`src/rtl/depth_frame_streamer.sv`:
```
// Purpose: stream a W x H depth frame from a 1-cycle-latency SRAM onto a valid/ready port.
// Latency: first beat is valid 2 cycles after the FRAME_START pulse, then one beat per cycle.
// Backpressure: a 2-entry output buffer absorbs READY=0; reads stop while the buffer would overfill.
//
// Ports:
//   i_CLK, i_RST                   clock, synchronous active-high reset
//   i_START, i_WIDTH, i_HEIGHT     frame request and dimensions, accepted in IDLE only
//   o_BUSY, o_DONE                 not-idle flag, 1-cycle completion pulse
//   o_FRAME_START, o_FRAME_FINISH  1-cycle framing pulses
//   o_XDS_VALID, i_XDS_READY       beat handshake
//   o_DEPTH, o_XDS_LAST            beat payload and final-beat marker
//   o_SRAM_CEN, o_SRAM_A, i_SRAM_Q read-only SRAM port (CEN active-low)
module depth_frame_streamer #(
    parameter int p_depth_bit        = 8,
    parameter int p_dim_bit          = 10,
    parameter int p_depth_sram_a_bit = 16
) (
    input  logic                          i_CLK,
    input  logic                          i_RST,
    input  logic                          i_START,
    input  logic [p_dim_bit-1:0]          i_WIDTH,
    input  logic [p_dim_bit-1:0]          i_HEIGHT,
    output logic                          o_BUSY,
    output logic                          o_DONE,
    output logic                          o_FRAME_START,
    output logic                          o_FRAME_FINISH,
    output logic                          o_XDS_VALID,
    input  logic                          i_XDS_READY,
    output logic [p_depth_bit-1:0]        o_DEPTH,
    output logic                          o_XDS_LAST,
    output logic                          o_SRAM_CEN,
    output logic [p_depth_sram_a_bit-1:0] o_SRAM_A,
    input  logic [p_depth_bit-1:0]        i_SRAM_Q
);

    localparam int LP_N_BIT = 2 * p_dim_bit;

    typedef enum logic [1:0] {
        S_IDLE   = 2'd0,
        S_START  = 2'd1,
        S_STREAM = 2'd2,
        S_FINISH = 2'd3
    } state_t;

    state_t                r_state;
    logic [LP_N_BIT-1:0]   r_total;
    logic [LP_N_BIT-1:0]   r_issued;
    logic                  r_inflight;
    logic                  r_inflight_last;
    logic                  r_busy;
    logic                  r_done;
    logic                  r_frame_start;
    logic                  r_frame_finish;

    // Output buffer: two entries of {data, last}
    logic [p_depth_bit-1:0] r_mem_dat [2];
    logic                   r_mem_last [2];
    logic                   r_rd_ptr;
    logic                   r_wr_ptr;
    logic [1:0]             r_count;

    logic                   w_valid;
    logic                   w_pop;
    logic                   w_push;
    logic                   w_head_last;
    logic [1:0]             w_occ_after;
    logic                   w_room;
    logic                   w_active;
    logic                   w_issue;
    logic                   w_issue_last;

    assign w_valid     = (r_count != 2'd0);
    assign w_pop       = w_valid & i_XDS_READY;
    assign w_push      = r_inflight;
    assign w_head_last = r_mem_last[r_rd_ptr];

    // Occupancy is counted after this cycle's pop so a read can be issued in
    // the same cycle the head drains; this keeps a READY=1 stream bubble-free
    // while still never holding more than two unconsumed entries.
    assign w_occ_after  = r_count - {1'b0, w_pop};
    assign w_room       = ({1'b0, w_occ_after} + {2'b00, r_inflight}) < 3'd2;
    assign w_active     = (r_state == S_START) || (r_state == S_STREAM);
    assign w_issue      = w_active && w_room && (r_issued < r_total);
    assign w_issue_last = (r_issued == (r_total - LP_N_BIT'(1)));

    assign o_SRAM_CEN     = ~w_issue;
    assign o_SRAM_A       = p_depth_sram_a_bit'(r_issued);
    assign o_XDS_VALID    = w_valid;
    assign o_DEPTH        = r_mem_dat[r_rd_ptr];
    assign o_XDS_LAST     = w_valid & w_head_last;
    assign o_BUSY         = r_busy;
    assign o_DONE         = r_done;
    assign o_FRAME_START  = r_frame_start;
    assign o_FRAME_FINISH = r_frame_finish;

    // Control FSM with registered framing outputs and read-issue bookkeeping
    always_ff @(posedge i_CLK) begin
        if (i_RST) begin
            r_state         <= S_IDLE;
            r_total         <= '0;
            r_issued        <= '0;
            r_inflight      <= 1'b0;
            r_inflight_last <= 1'b0;
            r_busy          <= 1'b0;
            r_done          <= 1'b0;
            r_frame_start   <= 1'b0;
            r_frame_finish  <= 1'b0;
        end else begin
            r_inflight      <= w_issue;
            r_inflight_last <= w_issue & w_issue_last;
            r_frame_start   <= 1'b0;
            r_frame_finish  <= 1'b0;
            r_done          <= 1'b0;
            if (w_issue) begin
                r_issued <= r_issued + LP_N_BIT'(1);
            end
            case (r_state)
                S_IDLE: begin
                    if (i_START) begin
                        r_total       <= LP_N_BIT'(i_WIDTH) * LP_N_BIT'(i_HEIGHT);
                        r_issued      <= '0;
                        r_state       <= S_START;
                        r_busy        <= 1'b1;
                        r_frame_start <= 1'b1;
                    end
                end
                S_START: begin
                    if (r_total == '0) begin
                        r_state        <= S_FINISH;
                        r_frame_finish <= 1'b1;
                        r_done         <= 1'b1;
                    end else begin
                        r_state <= S_STREAM;
                    end
                end
                S_STREAM: begin
                    // Only the final beat carries the last flag, so its handshake ends the frame
                    if (w_pop && w_head_last) begin
                        r_state        <= S_FINISH;
                        r_frame_finish <= 1'b1;
                        r_done         <= 1'b1;
                    end
                end
                S_FINISH: begin
                    r_state <= S_IDLE;
                    r_busy  <= 1'b0;
                end
                default: begin
                    r_state <= S_IDLE;
                    r_busy  <= 1'b0;
                end
            endcase
        end
    end

    // Output buffer: SRAM data lands here the cycle after its read was issued
    always_ff @(posedge i_CLK) begin
        if (i_RST) begin
            for (int i = 0; i < 2; i++) begin
                r_mem_dat[i]  <= '0;
                r_mem_last[i] <= 1'b0;
            end
            r_rd_ptr <= 1'b0;
            r_wr_ptr <= 1'b0;
            r_count  <= 2'd0;
        end else begin
            if (w_push) begin
                r_mem_dat[r_wr_ptr]  <= i_SRAM_Q;
                r_mem_last[r_wr_ptr] <= r_inflight_last;
                r_wr_ptr             <= ~r_wr_ptr;
            end
            if (w_pop) begin
                r_rd_ptr <= ~r_rd_ptr;
            end
            r_count <= r_count + {1'b0, w_push} - {1'b0, w_pop};
        end
    end

endmodule

```
`config.mk`:
```
export PLATFORM = asap7
export DESIGN_NAME = depth_frame_streamer
export DESIGN_NICKNAME = d
export VERILOG_FILES = /design/src/rtl/depth_frame_streamer.sv
export SDC_FILE = /design/constraint.sdc
export NUM_CORES = 1
export LEC_CHECK = 0
export BUFFER_PORTS_ARGS = -buffer_cell BUFx2_ASAP7_75t_R
export CAP_MARGIN = 40
export CORE_MARGIN = 1.2
export CORE_UTILIZATION = 36
export CORNER = BC
export CTS_CLUSTER_DIAMETER = 30
export DETAILED_ROUTE_END_ITERATION = 8
export PLACE_DENSITY = 0.52
export SYNTH_ARGS = -nofsm -noshare
export SYNTH_HDL_FRONTEND = slang
export SYNTH_SLANG_ARGS = --single-unit
```
`constraint.sdc`:
```
# times in ps, capacitances in fF
create_clock -name i_CLK -period 850 [get_ports i_CLK]
set_input_delay 212.5 -clock i_CLK [delete_from_list [all_inputs] [get_ports i_CLK]]
set_output_delay 212.5 -clock i_CLK [all_outputs]
set_load 2 [all_outputs]
```
After elaboration in Yosys (flattened, before gate mapping)
Memories as Yosys holds them, arrays and structs flattened. A register that Yosys moved wholly into a read port is not among the register bits.
Index checks and enable logic that the tools add are counted.
{"block": "classes", "addsub": 6, "multipliers": 1, "magnitude_cmp": 2, "n_eq_ne": 6, "n_mux": 28, "bitwise_logic": 7, "reduce_logical": 14}
{"cell": "20-bit two-way mux", "n": 3}
{"cell": "20-bit by 1-bit adder with 20-bit output, second input constant", "n": 1}
{"cell": "20-bit equality test", "n": 1}
{"cell": "20-bit zero test", "n": 1}
{"cell": "20-bit less-than comparator", "n": 1}
{"cell": "10-bit by 10-bit multiplier with 20-bit output", "n": 1}
{"cell": "20-bit by 1-bit subtractor with 20-bit output, second input constant", "n": 1}
{"cell": "1-bit two-way mux", "n": 19}
{"cell": "8-bit two-way mux", "n": 1}
{"cell": "2-bit one-hot mux with 4 select lines", "n": 1}
{"cell": "8-bit OR reduction", "n": 1}
{"cell": "2-bit AND reduction", "n": 3}
{"cell": "2-bit equality test, second input constant", "n": 2}
{"cell": "2-bit two-way mux", "n": 2}
{"cell": "1-bit inverter", "n": 4}
{"cell": "1-bit one-hot mux with 2 select lines", "n": 2}
{"cell": "2-bit nonzero test", "n": 2}
{"cell": "2-bit by 1-bit subtractor with 2-bit output", "n": 2}
{"cell": "2-bit by 1-bit adder with 3-bit output", "n": 1}
{"cell": "1-bit AND", "n": 3}
{"cell": "1-bit logical AND", "n": 3}
{"cell": "3-bit by 2-bit less-than comparator with 1-bit output, second input constant", "n": 1}
{"cell": "2-bit by 1-bit adder with 2-bit output", "n": 1}
{"cell": "2-bit by 1-bit equality test with 1-bit output, second input constant", "n": 1}
{"cell": "other kinds (6)", "n": 6}
{"block": "totals", "regBits": 51, "ram_bits": 18, "in_bits": 32, "out_inout_bits": 31, "wordCells": 77, "memories": 2}
{"name": "r_mem_dat", "words": 2, "width": 8, "rd": 1, "rd_clocked_by_memory_dff": 1, "write_ports": 2, "line": "56", "rtl": "logic [p_depth_bit-1:0] r_mem_dat [2];"}
{"name": "r_mem_last", "words": 2, "width": 1, "rd": 1, "rd_clocked_by_memory_dff": 1, "write_ports": 2, "line": "57", "rtl": "logic r_mem_last [2];"}

Logic depth before layout (Yosys ltp)
Gate-level depths: netlist (run 1).
{"block": "logic_depth", "depth_word": 10, "mapped_depth": 21, "ltp_nobuf": 20}

Worst setup path after synthesis (run 1)
OpenSTA, ideal clock, no wires.
{"block": "synth_timing", "path_type": "input port to flip-flop", "start": "input port i_HEIGHT[2]", "end": "register r_total[17]", "setup_time_ps": 12.0, "arrival_time_ps": 677.8, "t_required_ps": 838.0, "setup_slack_ps": 160.2, "path_stages": 17, "path_buffers": 1, "cell_sequence": "BUFx2 -> AND2x2 -> FAx1 -> INVx1 -> FAx1 -> XNOR2x2 -> XOR2x2 -> FAx1 -> XNOR2x2 -> OR3x1 -> OR4x1 -> AND5x1 -> OR4x1 -> OA211x2 -> OA211x2 -> XOR2x2 -> OAI22x1"}
{"block": "synth_between", "elab_chain_len": 1}
{"element": "start: declaration", "line": "22", "rtl": "input logic [p_dim_bit-1:0] i_HEIGHT,"}
{"element": "10-bit by 10-bit multiplier with 20-bit output", "line": "120", "rtl": "r_total <= LP_N_BIT'(i_WIDTH) * LP_N_BIT'(i_HEIGHT);"}
{"element": "end signal: assignment", "line": "120"}
{"element": "end: declaration", "line": "46", "rtl": "logic [LP_N_BIT-1:0] r_total;"}
No other way between the ends.
A chain may end at the register's enable or synchronous reset.

Worst setup path after layout (run 1)
Same ends and word-level chain as after synthesis.

==> impl_metrics.py, run 1 <==
metrics = {
    "routing": {
        "wl_m3_um": 1010,
        "dr.pass1.iters": 4,
        "drt_wl_total_um": 2060,
        "antenna_left": 0,
        "vias": 7431,
        "wl_m2_um": 899,
        "drc": 0,
        "dr_wl_m4_um": 80,
        "drtIter0Drc": 189,
        "routedWlPerCell_um": 1.87,
        "avgViaCountPerCell": 6.74,
    },
    "critical_path": {
        "reg2regPathDepth": 9,
        "timing.critical_path.required_ps": 883,
        "slowest_delay_ps": 67,
        "worstPathCellList": "BUFx2 > AND2x2 > FAx1 > INVx1 > FAx1 > XNOR2x2 > XOR2x2 > FAx1 > XNOR2x2 > OR3x1 > OR4x1 > AND5x1 > OR4x1 > OA211x2 > OA211x2 > XOR2x2 > OAI22x1",
        "crit_top_cell": "FAx1",
        "cp-end-kind": "flip-flop",
        "crit_slowest_cell": "FAx1",
        "cp_max_fo": 12,
        "cp-start-kind": "primary input",
        "worstReg2RegStart": "r_issued[8]",
        "cp_data_arrival_time_ps": 702,
        "rrSetupSlack_ps": 553,
        "crit_type": "in -> reg",
        "regToRegEndpoint": "r_issued[10]",
    },
    "placement": {
        "gp_congestion": 0.538,
        "dp_cells": 1085,
        "placedInstanceArea_um2": 114,
        "io_buffers": 62,
        "dp_hpwl_um": 1700,
    },
    "synth": {
        "syn_inst": 956,
        "synthArstFlopShare_pct": 0,
        "yosys_warnings": 1,
        "synth.net_count": 1048,
        "ys_seq_area_share_pct": 18.5,
        "yosys_register_bits": 70,
        "synth_ff_type": "DFFHQNx1",
        "synth.distinct_cells": 39,
        "synth_area_per_cell_um2": 0.115,
        "synth_area_um2": 110,
    },
    "sta": {
        "fmax_ghz": 1.50,
        "finalHoldViolCount": 0,
        "drv_slew": 0,
        "rsz0062_at_grt": "false",
        "period_share_pct": 78.7,
        "fin_tns_setup_ps": 0,
        "finalSetupViolations": 0,
        "hold_slack_ps": 41.6,
        "timing.final.crit_period_ps": 669,
        "slew_headroom_pct": 61.3,
        "tightest_slew_ps": 124,
        "clock_skew_ps": 2.88,
    },
    "global_routing": {
        "grt_max_degree": 34,
        "grt_pass1_vias": 7083,
        "overflow": 0,
        "grt_pass1_wl_um": 3360,
        "grt_use_total_pct": 6.44,
    },
    "final_layout": {
        "insertedDiodeCount": 0,
        "final_nets": 1061,
        "postLayoutCellArea_um2": 116,
        "stdcell_count": 1102,
        "n_fill_cell": 1555,
        "final_common_cell": "INVx1",
        "syn_to_final_growth_pct": 5.32,
        "drive_gt1_share_pct": 42.4,
        "final_cell_mix": "INVx1 (163), AND2x2 (107), DFFHQNx1 (70)",
        "utilization_pct": 38.6,
    },
    "pwr": {
        "p_leak_nw": 84.6,
        "ir_worst_vdd_uv": 1970,
        "power_density_mw_per_mm2": 8360,
    },
    "clock_tree": {
        "cts_buffers": 9,
        "cts_setup_buffers": 0,
        "cts_root_buffer": "BUFx4",
        "cts_buffer_depth": 2,
        "cts_tree": "built",
        "cts_max_level": 3,
        "hold_buffers": 0,
        "cts.clk_slew.worst_paths_ps": 20,
        "post_cts_resized": 0,
        "clk_latency_ps": 47,
        "clock-sinks": 70,
    },
    "run_status": {
        "status": "complete, no violations",
    },
    "hold_path": {
        "hold_depth": 2,
        "min_to": "r_mem_last[0]",
        "hp-start": "r_inflight_last",
        "hp-class": "reg -> reg",
    },
    "floorplanning": {
        "die_width_um": 19.9,
        "die_h_um": 19.9,
        "rows": 64,
        "start_util_pct": 36.6,
        "die_area_um2": 396,
        "core-area_um2": 301,
        "num_io_pins": 63,
    },
    "run": {
        "maxCapViolations": 0,
    },
}
==> worst max-delay path: cells and delay by family <==
kind                     cells  cell delay, ps
AO/OA/AOI/OAI                3              60
adder cells (fa/ha/maj)      3             144
AND/OR/NAND/NOR              5             127
buffers and inverters        2              34
XOR/XNOR                     4             119
==> state kept, by name, summed over array words and instances (netlist names), named ones only <==
register	flops
o_BUSY	1
o_FRAME_FINISH	1
o_FRAME_START	1
r_count	2
r_inflight	1
r_inflight_last	1
r_issued	20
r_mem_dat	16
r_mem_last	2
r_rd_ptr	1
r_state	2
r_total	20
r_wr_ptr	1
==> synth_stat cells (6+ instances only) <==
cell	number	area, um^2
AND2x2	107	9.36
AND3x1	47	4.11
AND4x1	14	1.43
AND5x1	7	0.816
AO21x1	45	3.94
AO22x1	13	1.71
AOI21x1	9	1.05
BUFx2	58	4.23
DFFHQNx1	70	20.4
FAx1	60	12.2
INVx1	163	7.13
MAJx2	21	2.76
NAND2x1	48	4.20
NOR2x1	23	2.01
OA211x2	26	3.03
OA21x2	38	3.88
OAI21x1	8	0.933
OAI22x1	6	0.875
OR2x2	30	2.62
OR3x1	21	1.84
OR4x1	12	1.22
XNOR2x2	64	10.3
XOR2x2	33	5.29
==> power by group <==
| part | switching (mW) | internal, mW | leakage [nW] |
|---|---|---|---|
| logic | 0.316 | 0.381 | 71.6 |
| clock network | 0.0508 | 0.0468 | 1.56 |
| registers | 0.0244 | 0.153 | 11.5 |
| total | 0.391 | 0.581 | 84.6 |
==> kinds of logic after synthesis <==
group                      Yosys count  synth area share (%)
xor gates and xnor gates            99                  14.4
DFF                                 70                  18.5
adders and majority gates           81                  13.6
AOI/OAI and AO/OA                  159                  16.2
buffers and inverters              226                  10.6
and+or+nand+nor                    321                  26.7
==> through the flow <==
| stage | setup slack [ps] | power [mW] |
|---|---|---|
| floorplan | 160 | 0.832 |
| global placement | 140 | 0.883 |
| detailed placement | 131 | 0.884 |
| CTS | 182 | 0.979 |
| global route | 165 | 1.01 |
| finish | 181 | 0.972 |
==> routing by layer <==
metal | vias up | track usage (%) | share of wire [%]
M7 | - | 0 | 0
M1 | 2958 | - | -
M5 | 0 | 1.83 | 3.4
M2 | 4203 | 15.3 | 44
M6 | 0 | 0 | 0
M3 | 216 | 13.2 | 49
M4 | 54 | 0.793 | 3.9
==> worst max-delay path by stage <==
stage | from | endpoint | slack (ps)
6_report | i_HEIGHT[2] | r_total[17] | 181
3_5_place_dp | i_HEIGHT[1] | r_total[17] | 131
4_1_cts | i_HEIGHT[2] | r_total[17] | 182
3_3_place_gp | i_HEIGHT[2] | r_total[17] | 140
5_1_grt | i_HEIGHT[1] | r_total[17] | 165
2_1_floorplan | i_HEIGHT[2] | r_total[17] | 160
==> cell type report <==
cell class / count / area, um^2 / share of cell area (%)
Sequential cell: 70 / 20.4 / 17.6
Inverter: 165 / 7.25 / 6.23
Timing Repair Buffer: 63 / 4.72 / 4.06
Multi-Input combinational cell: 660 / 78.3 / 67.3
Tap cell: 128 / 3.73 / 3.21
Clock inverter: 5 / 0.481 / 0.414
Clock buffer: 11 / 1.43 / 1.23
No activity file was read; power rests on OpenSTA's default activity.
==> run 2, diff against run 1 <==
ABC_AREA = 1   (was default)
clock period = 660 ps   (was 850 ps; I/O delays follow)
==> run 2 against run 1 <==
  * Clock skew grew 1.2 ps
  * Synthesized cell count is 3.9% higher
  * Power rose by 27%
  * Via count fell by 5.9%
  * Combinational power increased by 29%
  * Flip-flop and latch count is the same
  * Largest power group unchanged
  * Highest routed layer unchanged
  * Worst hold slack better by 0.72 ps
  * Critical path type unchanged
  * Sequential power is 25% higher
  * Critical path depth up 3
  * Setup slack worse by 86 ps
==> impl_metrics.py, run 2 <==
metrics = {
    "run_status": {
        "status": "complete, no violations",
    },
    "final_layout": {
        "stdcell_count": 1152,
        "register_area_um2": 20.4,
        "drive_gt1_share_pct": 31.6,
        "syn_to_final_growth_pct": 6.42,
        "final_common_cell": "INVx1",
        "multi_input_area_um2": 77.5,
        "postLayoutCellArea_um2": 118,
        "utilization_pct": 39.1,
        "reg.largest.list": "r_issued (20), r_total (20), r_mem_dat (16)",
        "n_fill_cell": 1621,
        "insertedDiodeCount": 0,
        "final_cell_mix": "INVx1 (202), AND2x2 (116), NAND2x1 (87)",
        "final_nets": 1111,
    },
    "critical_path": {
        "cp-start-kind": "primary input",
        "cp-end-kind": "flip-flop",
        "startpoint": "i_WIDTH[1]",
        "rrSetupSlack_ps": 390,
        "timing.critical_path.required_ps": 695,
        "reg2regPathDepth": 12,
        "crit_top_cell": "FAx1",
        "worstReg2RegStart": "r_total[15]",
        "cp_max_fo": 10,
        "cp_data_arrival_time_ps": 600,
        "slowest_delay_ps": 49,
        "worstPathCellList": "BUFx2 > AND2x2 > FAx1 > INVx1 > FAx1 > INVx1 > FAx1 > INVx1 > FAx1 > INVx1 > FAx1 > XOR2x2 > AO21x1 > AOI21x1 > NOR3x1 > OAI21x1 > AOI21x1 > OAI21x1 > XNOR2x2 > OAI21x1",
        "worstSetupEndpoint": "r_total[18]",
        "crit_type": "in -> reg",
        "crit_slowest_cell": "FAx1",
        "regToRegEndpoint": "r_issued[10]",
    },
    "routing": {
        "dr.pass1.iters": 2,
        "vias": 6995,
        "drt_wl_total_um": 1880,
        "antenna_left": 0,
        "drtIter0Drc": 84,
        "avgViaCountPerCell": 6.07,
        "drc": 0,
        "routedWlPerCell_um": 1.63,
    },
    "synth": {
        "ys_top_cells_by_area": "DFFHQNx1 (18%), FAx1 (11%), AND2x2 (9.1%)",
        "synth_ff_type": "DFFHQNx1",
        "synth_common_cells": "INVx1 (202), AND2x2 (116), NAND2x1 (87)",
        "yosysMostFrequentCell": "INVx1",
        "yosys_register_bits": 70,
        "synth_area_per_cell_um2": 0.112,
        "synth.net_count": 1085,
        "ys_seq_area_share_pct": 18.4,
        "syn_inst": 993,
        "yosysTopAreaCellShare_pct": 18.4,
        "synth.distinct_cells": 42,
        "synthArstFlopShare_pct": 0,
        "netlist.top_cell.by_area": "DFFHQNx1",
        "yosys_warnings": 1,
        "synth_area_um2": 111,
    },
    "sta": {
        "period_share_pct": 85.5,
        "fin_tns_setup_ps": 0,
        "tightest_slew_ps": 125,
        "drv_slew": 0,
        "timing.final.crit_period_ps": 565,
        "fmax_ghz": 1.77,
        "finalSetupViolations": 0,
        "rsz0062_at_grt": "false",
        "layout_setup_ws_ps": 95.5,
        "finalHoldViolCount": 0,
        "slew_headroom_pct": 60.9,
        "clock_skew_ps": 4.03,
        "hold_slack_ps": 42.3,
    },
    "placement": {
        "dp_hpwl_um": 1630,
        "placedInstanceArea_um2": 116,
        "dp_cells": 1136,
        "post-place-ws_ps": 46.0,
        "io_buffers": 62,
        "gp_congestion": 0.534,
    },
    "floorplanning": {
        "die_h_um": 20.0,
        "core-area_um2": 302,
        "die_area_um2": 398,
        "rows": 64,
        "num_io_pins": 63,
        "die_width_um": 20.0,
        "start_util_pct": 36.7,
    },
    "run": {
        "maxCapViolations": 0,
    },
    "global_routing": {
        "grt_pass1_wl_um": 3190,
        "overflow": 0,
        "grt_pass1_vias": 6790,
        "grt_use_total_pct": 5.90,
        "grt_max_degree": 27,
    },
    "clock_tree": {
        "cts_buffer_depth": 2,
        "clk_latency_ps": 49,
        "post_cts_resized": 0,
        "cts.clk_slew.worst_paths_ps": 20,
        "hold_buffers": 0,
        "cts_setup_buffers": 0,
        "cts_tree": "built",
        "cts_root_buffer": "BUFx4",
        "cts_max_level": 3,
        "cts_buffers": 9,
        "clock-sinks": 70,
    },
    "hold_path": {
        "hp-class": "reg -> reg",
    },
    "pwr": {
        "p_leak_nw": 80.8,
        "total_power_mw": 1.24,
        "power_density_mw_per_mm2": 10500,
        "ir_worst_vdd_uv": 2990,
    },
}
run 2: cell count changes in the layout (fill, tap and decap cells not counted), moves of 26 or more:
cell | before | now
NAND2x1 | 48 | 87
INVx1 | 163 | 202
NOR2x1 | 23 | 81
AOI21x1 | 9 | 35
XNOR2x2 | 64 | 17
XOR2x2 | 33 | 59
run 2: final cells by class:
cell class                 instances  area share (%)
sequential                        70            17.3
timing repair buffer              65            4.05
multi-input combinational        665            65.6
inverter                         208            7.85
clock inverter                     7            1.27
tap                              128            3.16
clock buffer                       9           0.778
run 2: how the worst min path moves through the flow:
stage	startpoint	endpoint	slack, ps	depth (start not counted)
3_5_place_dp	r_total[11]	r_total[11]	42	1
5_1_grt	r_total[11]	r_total[11]	43	1
6_report	r_total[11]	r_total[11]	42	1
4_1_cts	r_total[11]	r_total[11]	43	1
2_1_floorplan	r_total[11]	r_total[11]	41	1
3_3_place_gp	r_total[11]	r_total[11]	42	1
run 2: cells by family after synthesis:
logic type	Yosys count	synth area share [%]
buffers and inverters	258	11.8
AOI/OAI and AO/OA	152	15.1
and+or+nand+nor	364	31.0
xor gates and xnor gates	79	11.5
DFF	70	18.4
adders and majority gates	70	12.2
run 2: critical path, delay by kind of cell:
family,cells,cell delay (ps)
adder cells (fa/ha/maj),5,175
buffers and inverters,5,75
AND/OR/NAND/NOR,2,43
XOR/XNOR,2,59
AO/OA/AOI/OAI,6,79
run 2: where the power goes:
part	total (mW)	internal [mW]	switching, mW
registers	0.221	0.195	0.0257
clock network	0.120	0.0440	0.0762
logic	0.898	0.410	0.487
total	1.24	0.649	0.589
run 2: per-layer routing:
metal | GRT usage, % | up-vias | wire length [um]
M2 | 14.6 | 3838 | 871
M7 | 0 | - | 0
M6 | 0 | 0 | 0
M4 | 0.834 | 41 | 58
M3 | 11.7 | 150 | 907
M5 | 1.39 | 0 | 42
M1 | - | 2966 | -
==> run 3, diff against run 2 <==
PLACE_DENSITY = 0.54   (was 0.52)
clock period = 469 ps   (was 660 ps; I/O delays follow)
==> run 3 against run 2 <==
  * The run now ends with negative setup slack unresolved
  * Critical endpoint is now r_total[16]
  * Combinational power grew 84%
  * Global-route usage is 0.43 points higher
  * Clock skew down 0.25 ps
  * Non-clock buffer count rose by 139
==> impl_metrics.py, run 3 (same netlist as run 2, synthesis figures left out) <==
metrics = {
    "sta": {
        "hold_slack_ps": 42.8,
        "drv_slew": 0,
        "period_share_pct": 103,
        "fmax_ghz": 2.08,
        "slew_headroom_pct": 60.9,
        "fin_tns_setup_ps": -43.9,
        "tightest_slew_ps": 125,
        "layout_setup_ws_ps": -12.1,
        "finalHoldViolCount": 0,
        "clock_skew_ps": 3.78,
        "finalSetupViolations": 5,
        "rsz0062_at_grt": "true",
        "timing.final.crit_period_ps": 481,
    },
    "clock_tree": {
        "cts_buffers": 9,
        "clk_latency_ps": 49,
        "hold_buffers": 0,
        "cts_max_level": 3,
        "clock-sinks": 70,
        "cts.clk_slew.worst_paths_ps": 20,
        "cts_root_buffer": "BUFx4",
        "cts_tree": "built",
        "cts_buffer_depth": 2,
    },
    "placement": {
        "io_buffers": 62,
        "placedInstanceArea_um2": 125,
        "gp_congestion": 0.543,
        "post-place-ws_ps": -84.9,
        "dp_cells": 1242,
        "dp_hpwl_um": 1750,
    },
    "routing": {
        "wl_m2_um": 815,
        "avgViaCountPerCell": 5.85,
        "drc": 0,
        "drt_wl_total_um": 1990,
        "dr_wl_m4_um": 78,
        "antenna_left": 0,
        "drtIter0Drc": 162,
        "wl_m3_um": 1050,
        "routedWlPerCell_um": 1.54,
        "vias": 7557,
        "dr.pass1.iters": 4,
    },
    "critical_path": {
        "cp-end-kind": "flip-flop",
        "crit_type": "in -> reg",
        "timing.critical_path.required_ps": 509,
        "cp_data_arrival_time_ps": 521,
        "cp-start-kind": "primary input",
        "cp_max_fo": 6,
    },
    "run_status": {
        "violations": "negative setup slack",
        "status": "complete, but fails checks",
    },
    "final_layout": {
        "register_area_um2": 20.4,
        "final_cell_mix": "INVx1 (198), BUFx3 (123), AND2x2 (87)",
        "drive_gt1_share_pct": 40.8,
        "syn_to_final_growth_pct": 22.3,
        "multi_input_area_um2": 79.6,
        "stdcell_count": 1291,
        "reg.largest.list": "r_issued (20), r_total (20), r_mem_dat (16)",
        "final_nets": 1250,
        "n_fill_cell": 1605,
        "utilization_pct": 44.9,
        "insertedDiodeCount": 0,
        "postLayoutCellArea_um2": 136,
        "final_common_cell": "INVx1",
    },
    "pwr": {
        "power.switching_mw": 0.914,
        "p_leak_nw": 98.0,
        "p_clk_share_pct": 9.0,
        "p_int_mw": 1.24,
        "total_power_mw": 2.15,
        "switching_share_pct": 42.5,
        "power_frac_seq_pct": 14.4,
        "ir_worst_vdd_uv": 5830,
        "power_density_mw_per_mm2": 15900,
        "power_frac_comb_pct": 76.6,
    },
    "floorplanning": {
        "num_io_pins": 63,
        "die_width_um": 20.0,
        "core-area_um2": 302,
        "die_h_um": 20.0,
        "die_area_um2": 398,
        "rows": 64,
        "start_util_pct": 36.7,
    },
    "global_routing": {
        "grt_pass1_wl_um": 3400,
        "grt_pass1_vias": 7490,
        "grt_max_degree": 27,
        "grt_use_total_pct": 6.33,
        "overflow": 0,
    },
    "run": {
        "maxCapViolations": 0,
    },
    "hold_path": {
        "hp-class": "reg -> reg",
    },
}
## run 3: worst paths after layout
kind         slack [ps]             to  depth (start not counted)     startpoint
min                  43  r_mem_last[1]                          2  r_mem_last[1]
max reg2reg         199   r_issued[10]                         12    r_total[15]
min reg2reg          43  r_mem_last[1]                          2  r_mem_last[1]
max                 -12    r_total[16]                         20    i_HEIGHT[6]
## run 3: layer usage
metal | track usage, % | part of all wire, % | vias up
M1 | - | - | 3239
M2 | 14.1 | 41 | 4089
M3 | 13.7 | 52 | 190
M4 | 1.06 | 3.9 | 39
M5 | 1.64 | 2.6 | 0
M6 | 0 | 0 | 0
M7 | 0 | 0 | -
## run 3: critical path, cell delays in order
cell	delay, ps
BUFx12f	10
AND2x4	15
XOR2x2	24
AO32x1	23
FAx1	31
INVx1	14
FAx1	30
INVx1	14
FAx1	31
INVx1	14
FAx1	45
XOR2x2	30
AND2x2	15
AOI21x1	12
NOR3x1	16
OAI21x1	15
BUFx3	15
NAND2x1	6
XOR2x2	23
AO22x1	15
## run 3: power groups by stage
stage          clock network [mW]  logic (mW)  registers (mW)
6_report                    0.194        1.65           0.310
5_1_grt                     0.204        1.73           0.313
4_1_cts                     0.197        1.58           0.311
3_5_place_dp                    0        1.52           0.320
3_3_place_gp                    0        1.51           0.320
2_1_floorplan                   0        1.21           0.307
## run 3: timing repair
action / 4_1_cts / 5_1_grt
pin swaps: 60 / 55
resized for setup: 82 / 25
setup buffers: 22 / 11
endpoints found under the setup margin: 11 / 10
## run 3: area by class of cell
| class | count | area share [%] |
|---|---|---|
| Multi-Input combinational cell | 665 | 58.7 |
| Sequential cell | 70 | 15.0 |
| Inverter | 208 | 6.87 |
| Timing Repair Buffer | 204 | 14.7 |
| Clock buffer | 11 | 1.17 |
| Tap cell | 128 | 2.75 |
| Clock inverter | 5 | 0.838 |
